### config.mk
export PLATFORM = asap7
export DESIGN_NAME = dmem_request_unit
export DESIGN_NICKNAME = d
export VERILOG_FILES = /design/src/rtl/dmem_request_unit.sv
export SDC_FILE = /design/constraint.sdc
export NUM_CORES = 1
export LEC_CHECK = 0
export ABC_AREA = 1
export BUFFER_PORTS_ARGS = -buffer_cell BUFx2_ASAP7_75t_R
export CORE_MARGIN = 1.5
export CORE_UTILIZATION = 50
export CORNER = TC
export CTS_BUF_LIST = BUFx8_ASAP7_75t_R
export CTS_CLUSTER_DIAMETER = 50
export CTS_CLUSTER_SIZE = 28
export DETAILED_ROUTE_END_ITERATION = 12
export GPL_ROUTABILITY_DRIVEN = 0
export PLACE_DENSITY_LB_ADDON = 0.15
export SLEW_MARGIN = 10
export SYNTH_ARGS = -nofsm -noshare
export SYNTH_HDL_FRONTEND = slang
export SYNTH_SLANG_ARGS = --single-unit
### constraint.sdc
# times in ps, capacitances in fF
create_clock -name CLK -period 450 [get_ports CLK]
set_clock_uncertainty 10 [all_clocks]
set_input_delay 90 -clock CLK [delete_from_list [all_inputs] [get_ports CLK]]
set_output_delay 90 -clock CLK [all_outputs]
set_load 1 [all_outputs]
### src/rtl/dmem_request_unit.sv
// MEM-stage data-memory request sequencer: holds a load/store toward the cache until dhit.
// Build option: define DMEM_LLSC_EN to add load-linked / store-conditional support.
module dmem_request_unit #(
    parameter int WORD_W   = 32,
    parameter int MAX_WAIT = 255
) (
    input  logic              CLK,
    input  logic              RST,
    input  logic              exmem_valid,
    input  logic              exmem_dREN,
    input  logic              exmem_dWEN,
    input  logic [WORD_W-1:0] exmem_addr,
    input  logic [WORD_W-1:0] exmem_store,
`ifdef DMEM_LLSC_EN
    input  logic              exmem_ll,
    input  logic              exmem_sc,
`endif
    input  logic              dhit,
    input  logic [WORD_W-1:0] dload,
    output logic              dmemREN,
    output logic              dmemWEN,
    output logic [WORD_W-1:0] dmemaddr,
    output logic [WORD_W-1:0] dmemstore,
    output logic              mem_stall,
    output logic [WORD_W-1:0] load_data,
    output logic              load_valid,
    output logic              timeout_err,
    output logic [1:0]        fsm_state
);

    localparam int CNT_W = (MAX_WAIT < 1) ? 1 : $clog2(MAX_WAIT + 1);
    localparam logic [CNT_W-1:0] MAX_CNT = CNT_W'(MAX_WAIT);
    localparam logic [CNT_W-1:0] MAX_M1  = CNT_W'(MAX_WAIT - 1);

    typedef enum logic [1:0] {
        IDLE = 2'd0,
        BUSY = 2'd1,
        DONE = 2'd2
    } state_t;

    state_t           state;
    logic [CNT_W-1:0] wait_cnt;
    logic             want_rd;
    logic             want_wr;
    logic             sc_fail;
    logic             new_req;

`ifdef DMEM_LLSC_EN
    logic              link_valid;
    logic [WORD_W-3:0] link_addr;
    logic              is_ll;
    logic              is_sc;
    logic              link_hit;

    assign want_rd  = exmem_dREN | exmem_ll;
    assign want_wr  = exmem_dWEN | exmem_sc;
    assign link_hit = link_valid && (exmem_addr[WORD_W-1:2] == link_addr);
    assign sc_fail  = exmem_sc & ~link_hit;
`else
    assign want_rd  = exmem_dREN;
    assign want_wr  = exmem_dWEN;
    assign sc_fail  = 1'b0;
`endif

    // Handshake: a request is held on dmemREN/dmemWEN from issue until the cycle dhit is
    // seen in BUSY; dhit in any other state is ignored. mem_stall covers issue and wait.
    assign new_req   = exmem_valid & (want_rd | want_wr);
    assign mem_stall = ((state == IDLE) && new_req) || (state == BUSY);
    assign fsm_state = state;

    always_ff @(posedge CLK or posedge RST) begin
        if (RST) begin
            state       <= IDLE;
            dmemREN     <= 1'b0;
            dmemWEN     <= 1'b0;
            dmemaddr    <= '0;
            dmemstore   <= '0;
            load_data   <= '0;
            load_valid  <= 1'b0;
            timeout_err <= 1'b0;
            wait_cnt    <= '0;
`ifdef DMEM_LLSC_EN
            link_valid  <= 1'b0;
            link_addr   <= '0;
            is_ll       <= 1'b0;
            is_sc       <= 1'b0;
`endif
        end else begin
            load_valid <= 1'b0;
            case (state)
                IDLE: begin
                    if (new_req) begin
                        if (sc_fail) begin
                            load_data  <= '0;
                            load_valid <= 1'b1;
                            state      <= DONE;
                        end else begin
                            dmemaddr  <= exmem_addr;
                            dmemstore <= exmem_store;
                            dmemWEN   <= want_wr;
                            dmemREN   <= want_rd & ~want_wr;
                            state     <= BUSY;
`ifdef DMEM_LLSC_EN
                            is_ll     <= exmem_ll & ~want_wr;
                            is_sc     <= exmem_sc;
`endif
                        end
                    end
                end
                BUSY: begin
                    if (dhit) begin
                        dmemREN  <= 1'b0;
                        dmemWEN  <= 1'b0;
                        wait_cnt <= '0;
                        state    <= DONE;
                        if (dmemREN) begin
                            load_data  <= dload;
                            load_valid <= 1'b1;
                        end
`ifdef DMEM_LLSC_EN
                        if (is_ll) begin
                            link_valid <= 1'b1;
                            link_addr  <= dmemaddr[WORD_W-1:2];
                        end
                        if (dmemWEN && link_valid && (dmemaddr[WORD_W-1:2] == link_addr))
                            link_valid <= 1'b0;
                        if (is_sc) begin
                            load_data  <= WORD_W'(1);
                            load_valid <= 1'b1;
                        end
`endif
                    end else begin
                        // Watchdog only flags; the request keeps waiting for dhit.
                        if (wait_cnt != MAX_CNT)
                            wait_cnt <= wait_cnt + 1'b1;
                        if (wait_cnt >= MAX_M1)
                            timeout_err <= 1'b1;
                    end
                end
                default: state <= IDLE;
            endcase
        end
    end

endmodule

-- Word level (Yosys, flattened, before mapping)
Index checks and enable logic that the tools add are counted.
- register bits: 110
- input bits: 102
- output and inout bits: 103
- logic and storage cells: 44
- add/subtract/negate cells: 1
- $lt $le $gt $ge: 1
- equality and inequality tests: 4
- muxes and demuxes: 13
- bitwise operators: 5
- reductions and logical operators: 11
- operators with widths (kind ; count):
    $mux 8 ; 2
    $reduce_and 3->1 ; 3
    $add 8x1->8 const B ; 1
    $ge 8x8->1 const B ; 1
    $ne 8x8->1 const B ; 1
    $mux 1 ; 6
    $reduce_and 2->1 ; 3
    $mux 2 ; 2
    $ne 2x2->1 const B ; 2
    $pmux 1 s2 ; 2
    $pmux 2 s2 ; 1
    $reduce_bool 2->1 ; 2
    $and 1x1->1 ; 2
    $eq 2x1->1 const B ; 1
    $logic_not 2->1 ; 1
    $not 1->1 ; 2
    $logic_and 1x1->1 ; 1
    $logic_or 1x1->1 ; 1
    $or 1x1->1 ; 1

-- Longest topological paths before layout
Gate-level depths: netlist of run 1.
- depth after elaboration: 4
- mapped depth: 8
- depth with buffers taken out: 6

-- Worst setup path before layout of run 1
OpenSTA, ideal clock, no wires.
- path kind: in2out
- start point: input port exmem_dWEN
- end point: output port mem_stall
- data arrival time: 213.6 ps
- data required time: 350.0 ps
- path slack: 136.4 ps
- stages on the path: 5
- path buffers: 2
- cells stage by stage: OAI21x1 -> NOR2x1 -> BUFx3 -> BUFx2 -> AO21x1
- word-level cells in the longest chain between the ends: 4
- RTL lines (item ; line ; source):
    from (decl) ; 11 ; input logic exmem_dWEN,
    $or 1x1->1 ; 67 ; assign new_req = exmem_valid & (want_rd | want_wr);
    $and 1x1->1 ; 67 ;
    $logic_and 1x1->1 ; 68 ; assign mem_stall = ((state == IDLE) && new_req) || (state == BUSY);
    $logic_or 1x1->1 ; 68 ;
    to (decl) ; 24 ; output logic mem_stall,
No other way between the ends.

-- Worst setup path in the final report of run 1
- start point: register state[1] (netlist: fsm_state[1])
- end point: output port mem_stall
- word-level cells in the longest chain between the ends: 3
- elaborated cells on any way between the ends: 4
- classes of those cells: eq/ne (1); reduce/logical (3)
- RTL lines (item ; line ; source):
    from (decl) ; 41 ; state_t state;
    from (signal assigned) ; 73 ; state <= IDLE;
    from (signal assigned) ; 96 ; state <= DONE;
    from (signal assigned) ; 102 ; state <= BUSY;
    $logic_not 2->1 ; 68 ;
    $logic_and 1x1->1 ; 68 ;
    $logic_or 1x1->1 (*) ; 68 ;
Mark *: on every way between the ends. The rest lies on a longest branch, timed or not.

==> results.md, run 1 <==
* Crit Path Class: flop to output pin
* Simple-gate area share of the yosys netlist at 16.3%
* Area Growth Syn to Fin at 31.0%
* Worst R2R End: load_data[1]
* R2R cell count at 7
* Reg power frac at 45.0%
* Post-synthesis adder-cell area fraction at 0%
* FILL cells at between 700 and 800
* Number of max-cap violations at 0
* CP Max Fanout at 3
* Hold Path Class: primary input to flop
* CTS sink count at 110
* CTS tree: done
* Port Buffers at between 200 and 250
* Core region area at 142 um2
* # diodes at 0
* Required time of the critical path at about 350 ps
* Largest net degree at the start of global routing at around 130
* Starting DRT DRC Count at about 160
* Max stage delay cell, worst path: DFFASRHQNx1
* Largest family of logic cells by synthesized area: simple AND/OR/NAND/NOR gates
* Area fraction of the dominant cell type after synthesis at a little under three fifths
* TritonCTS Buffers at 9
* Ratio of cells with drive above 1 in the final layout at between 30% and 40%
* CP Buf/Inv Count at 1
* Final slew viol count at 0
* Post-synthesis xor/xnor area fraction at under 10%
* Final setup fails at 0
* Power density cells at 11,600 nW/um2
* P_int at roughly 740 uW
* Psw at ~370 uW
* WL final at 1.58 mm
* Die area at 226 um2
* Worst-margin pin slew at 189 ps
* Final Critical Period at approximately 320 ps
* Critical Path Start: fsm_state[1]
* Row count at 44
* Synth Instances at 498
* WP depth at 4
* GR Overflow Total at 0
* Crit path max-delay family: flip-flops
* CP endpoint kind: output pin
* R2R Setup Slk at about 150 ps
* Detailed-route wire length per cell at 1.76 um
* Top post-synthesis cells by area: DFFASRHQNx1, NOR2x1, AO21x1
* Lkg Pwr at ~58 nW
* Fin. Hold Viols at 0
* Worst setup endpoint: mem_stall
* R2r startpoint: fsm_state[1]
* Compound-cell area share of the yosys netlist at 14.7%
* Root buffer cell: BUFx8
* Cell Chain, Critical Path: NAND2x1, NOR2x1, AO21x1, BUFx2
* Count of state elements after synthesis at 110
* Syn Area/Cell at 0.146 um2
* Via count at roughly 5,200
* Register area share after synthesis at between 50% and 60%
* Nets at ~910
* Slew margin rel. at a little over 40%
* Tot GR Track Use at under 10%
* Multi-input logic area at 23.3 um2
* Crit path largest cell delay at approximately 74 ps
* Boundary Pins at roughly 210
* First-pass GRT wire length at 2.51 mm
* Detail Route Antenna Nets at 0
* H-tree Lvls at 3
* RSZ-0062 raised after global routing: no
* Part of the power in the clock network at 15.7%
* Crit path arrival time at roughly 220 ps
* YS warnings at 1
* Die Span X at 15.0 um
* Place WS at around 140 ps
* CTS Buffer Depth at 2
* Setup TNS at 0 ps
* Reg area at 41.7 um2
* Vias in the first global route at slightly below 5,000
* Hold Buf Count CTS at 0
* Clk Latency, worst-skew pair at approximately 55 ps
* DRT Pass-1 Iters at 3
* HPWL after DPL at ~1.2 mm
* Synth cell types at 23
* Post-synthesis cell area at roughly 72 um2
* Starting Density at about half
* Die Y-Extent at approximately 15 um
* Status: complete, no violations
* Worst-path clk slew at approximately 19 ps
* Peak VDD IR at approximately 2900 uV
* Postcts setup bufs at 0
* PostCTS Resize Cnt at 0
* Startpoint types: flop
* Residual DRC count at 0
* Peak Freq at slightly above 3000 MHz
* Biggest area consumer among synthesized cells: DFFASRHQNx1
* Vias/cell at 5.77
* Setup WS post-layout at approximately 130 ps
* Combinational share of power at between 30% and 40%
* Final period util at around 72%
* Switching Fraction at 33.1%
power groups by stage:
stage                     Sequential, mW  Combinational (mW)  Clock, mW
after floorplan                    0.495               0.285          0
after global placement             0.502               0.431          0
after detailed placement           0.504               0.437          0
after CTS                          0.498               0.439      0.176
after global routing               0.505               0.460      0.184
final                              0.497               0.435      0.173
through the flow:
stage	hold WS, ps	area (um2)	util [%]	total power [mW]	std cells
4_1_cts	42.2	95.0	66.7	1.11	894
2_1_floorplan	46.2	77.2	-	0.780	607
3_5_place_dp	48.7	92.9	65.2	0.941	881
3_3_place_gp	47.7	92.9	65.2	0.933	881
5_1_grt	40.8	95.0	66.7	1.15	894
6_report	42.9	95.0	66.7	1.11	894
worst reg2reg max path: cells and delay by family (launching register included):
family                 cells  stage delay, ps
and+or+nand+nor            4             131
buffers and inverters      2              46
DFF                        1              74
AOI/OAI and AO/OA          1              22
cell families (layout without fill, tap and decap cells):
logic type | count (synthesis) | in the layout
and+or+nand+nor | 131 | 131
other | 1 | 110
AOI/OAI and AO/OA | 113 | 113
buffers and inverters | 138 | 337
DFF | 110 | 110
xor gates and xnor gates | 5 | 5
flip-flops by register name, indices dropped and copies added, names as in the netlist:
name / count
dmemREN: 1
dmemWEN: 1
dmemaddr: 32
dmemstore: 32
fsm_state: 2
load_data: 32
load_valid: 1
timeout_err: 1
wait_cnt: 8
area by class of cell:
type / count / share of cell area (%)
multi-input cells: 249 / 24.5
tie cells: 110 / 5.07
clock inverters: 2 / 0.138
inverters: 117 / 5.47
repair buffers: 207 / 16.2
well taps: 88 / 2.70
clock buffers: 11 / 2.03
flip-flops and latches: 110 / 43.9
how the worst min path moves through the flow:
stage / from / end / cells after the start
floorplan: wait_cnt[7] / wait_cnt[7] / 1
global placement: wait_cnt[7] / wait_cnt[7] / 1
detailed placement: wait_cnt[7] / wait_cnt[7] / 1
CTS: exmem_store[24] / dmemstore[24] / 2
global route: exmem_store[11] / dmemstore[11] / 2
finish: dload[0] / load_data[0] / 2
layout by cell type (no fill, tap or decap), types with 2 or more instances in the layout:
cell         instances
BUFx6f               2
XOR2x2               5
AO21x2              20
BUFx2              204
NAND2x1             18
AO21x1              81
AOI21x1              2
BUFx8               11
AND3x1               2
INVx1              115
NOR2x2               2
TIEHIx1            110
OAI21x1              9
INVx3                2
NAND2x2              2
DFFASRHQNx1        110
NOR2x1             105
layer usage:
layer | vias up | routed length [um] | global-route usage, %
M1 | 1975 | - | -
M2 | 2710 | 577 | 18.7
M3 | 361 | 694 | 15.4
M4 | 116 | 180 | 3.93
M5 | 0 | 124 | 4.54
M6 | 0 | 0 | 0
M7 | - | 0 | 0
cells in the mapped netlist (all sizes together):
cell	number
AO21	101
AOI21	2
NOR2	107
BUF	21
DFFASRHQN	110
OAI21	9
INV	117
TIEHI	1
NAND2	20
XOR2	5
OA31	1
NAND3	1
NOR3	1
AND3	2
(Power assumes the default switching activity.)
==> inputs of run 2 (changes only) <==
--- a/config.mk
+++ b/config.mk
@@ -8,7 +8,7 @@
 export ABC_AREA = 1
 export BUFFER_PORTS_ARGS = -buffer_cell BUFx2_ASAP7_75t_R
 export CORE_MARGIN = 1.5
-export CORE_UTILIZATION = 50
+export CORE_UTILIZATION = 47
 export CORNER = TC
 export CTS_BUF_LIST = BUFx8_ASAP7_75t_R
 export CTS_CLUSTER_DIAMETER = 50
==> constraint.sdc (replaced) <==
# times in ps, capacitances in fF
create_clock -name CLK -period 280 [get_ports CLK]
set_clock_uncertainty 10 [all_clocks]
set_input_delay 56 -clock CLK [delete_from_list [all_inputs] [get_ports CLK]]
set_output_delay 56 -clock CLK [all_outputs]
set_load 1 [all_outputs]
==> results.md, run 2 (synthesis results as in run 1) <==
* Status: complete, no violations (unchanged)
* Cell Chain, Critical Path: NAND2x1, NOR2x2, AO21x1, BUFx2 (was NAND2x1, NOR2x1, AO21x1, BUFx2)
* Placed instance count at 890 (was 881)
* Starting Density at 48.2% (was 50.9%)
* Slew margin rel. at 52.6% (was 40.9%)
* Worst-margin pin slew at 152 ps (was 189 ps)
* # diodes at 0 (unchanged)
* Post-Layout Cell Count at 912 (was 894)
* CP endpoint kind: output pin (unchanged)
* R2R Setup Slk at 6 ps (was 149 ps)
* Tot GR Track Use at 8.13% (was 8.57%)
* Core region area at 150 um2 (was 142 um2)
* Fin. Hold Viols at 0 (unchanged)
* First-pass GRT wire length at 2.53 mm (was 2.51 mm)
* Die Span X at 15.4 um (was 15.0 um)
* Peak VDD IR at 5130 uV (was 2920 uV)
* CTS tree: done (unchanged)
* Root buffer cell: BUFx8 (unchanged)
* Row count at 45 (was 44)
* Max stage delay cell, worst path: DFFASRHQNx1 (unchanged)
* TritonCTS Buffers at 9 (unchanged)
* Final slew viol count at 0 (unchanged)
* Ratio of cells with drive above 1 in the final layout at 33.1% (was 31.3%)
* Final Cell Area at 97.0 um2 (was 95.0 um2)
* WL final at 1.61 mm (was 1.58 mm)
* Worst-path clk slew at 21 ps (was 19 ps)
* Die area at 238 um2 (was 226 um2)
* Final Critical Period at between 200 and 300 ps
* Nets at 919 (was 906)
* Crit Path Class: flop to output pin (unchanged)
* Starting DRT DRC Count at 156 (was 157)
* CP Max Fanout at 2 (was 3)
* Lkg Pwr at 60.9 nW (was 57.6 nW)
* HPWL after DPL at 1.27 mm (was 1.23 mm)
* Final period util at 97.8%
* Vias/cell at 5.76 (was 5.77)
* Largest net degree at the start of global routing at 70 (was 131)
* Leading cell type in the layout, fill and taps excluded: BUFx2 (unchanged)
* Via count at 5,249 (was 5,162)
* Boundary Pins at 205 (unchanged)
* Clk Latency, worst-skew pair at 56 ps (was 55 ps)
* Required time of the critical path at 214 ps (was 350 ps)
* Hold Crit Start: exmem_store[17] (was dload[0])
* Power density cells at 18,600 nW/um2 (was 11,600 nW/um2)
* Hold Buf Count CTS at 0 (unchanged)
* Critical Path Start: fsm_state[1] (unchanged)
* Startpoint types: flop (unchanged)
* Port Buffers at 204 (unchanged)
* R2r startpoint: fsm_state[1] (unchanged)
* Residual DRC count at 0 (unchanged)
* Vias in the first global route at 5,030 (was 4,929)
* GR Overflow Total at 0 (unchanged)
* Final setup fails at 0 (unchanged)
* Hold Path Class: primary input to flop (unchanged)
* Crit path arrival time at 208 ps (was 225 ps)
* Top Registers: dmemaddr (32), dmemstore (32), load_data (32) (unchanged)
* Detailed-route wire length per cell at 1.77 um (was 1.76 um)
* DRT Pass-1 Iters at 4 (was 3)
* Detail Route Antenna Nets at 0 (unchanged)
* CTS sink count at 110 (unchanged)
* Post-placement cell area at 94.0 um2 (was 92.9 um2)
* H-tree Lvls at 3 (unchanged)
* Crit path largest cell delay at 65 ps (was 74 ps)
* CTS Buffer Depth at 2 (unchanged)
* Area Growth Syn to Fin at 33.9% (was 31.0%)
* Die Y-Extent at 15.4 um (was 15.0 um)
* Most frequent cells in the layout: BUFx2, INVx1, DFFASRHQNx1, TIEHIx1, NOR2x1 (unchanged)
* Peak Freq at 3650 MHz
* Number of max-cap violations at 0 (unchanged)
## run 2: cell types whose count changed in the layout (fill, tap and decap cells not counted), sizes merged
cell	previous run	this run
INV	119	123
BUF	218	230
## run 2: layout make-up
class | count | area, um2
Tie cell | 110 | 4.81
Sequential cell | 110 | 41.7
Timing Repair Buffer | 220 | 17.1
Fill cell | 842 | 53.2
Multi-Input combinational cell | 249 | 23.4
Clock inverter | 6 | 0.437
Inverter | 117 | 5.19
Clock buffer | 10 | 1.75
Tap cell | 90 | 2.62
## run 2: metrics by stage
step	hold slack, ps	setup WS, ps	total power, mW	util, %	setup TNS [ps]
after floorplan	46.2	4.56	1.25	-	0
after global placement	48.1	17.4	1.51	62.6	0
after detailed placement	48.3	13.8	1.52	62.6	0
after CTS	7.18	6.74	1.81	64.3	0
after global routing	4.47	-1.03	1.87	64.6	-1.03
final	7.67	6.10	1.80	64.6	0
## run 2: final timing paths
kind	cells after the start	endpoint
worst max-delay path	4	mem_stall
worst min-delay path	2	dmemstore[17]
worst max register to register	6	dmemaddr[1]
worst min register to register	1	wait_cnt[7]
max in group asynchronous	3	dmemstore[8]
min in group asynchronous	2	load_data[10]
## run 2: repair_timing
action                                  4_1_cts  5_1_grt
setup buffers                                 4        2
pin swaps                                     2        3
endpoints found under the setup margin        1       20
gates resized for setup                       1        5
## run 2: per-layer routing
metal | GRT usage, % | vias up | wire length [um]
M7 | 0 | - | 0
M6 | 0 | 0 | 0
M5 | 4.22 | 2 | 129
M4 | 3.62 | 136 | 178
M3 | 14.6 | 366 | 707
M2 | 17.9 | 2741 | 594
M1 | - | 2004 | -
## run 2: power by group
| group | switching [mW] | total, mW | internal, mW | leakage, nW |
|---|---|---|---|---|
| registers | 0.134 | 0.800 | 0.666 | 18.7 |
| clock network | 0.155 | 0.285 | 0.130 | 2.85 |
| logic | 0.316 | 0.716 | 0.399 | 39.4 |
## run 2: critical path, delay by kind of cell, from the launching register on
kind | cells | cell delay (ps)
AO/OA/AOI/OAI | 1 | 24
buffers and inverters | 1 | 20
flip-flops | 1 | 65
AND/OR/NAND/NOR | 2 | 43
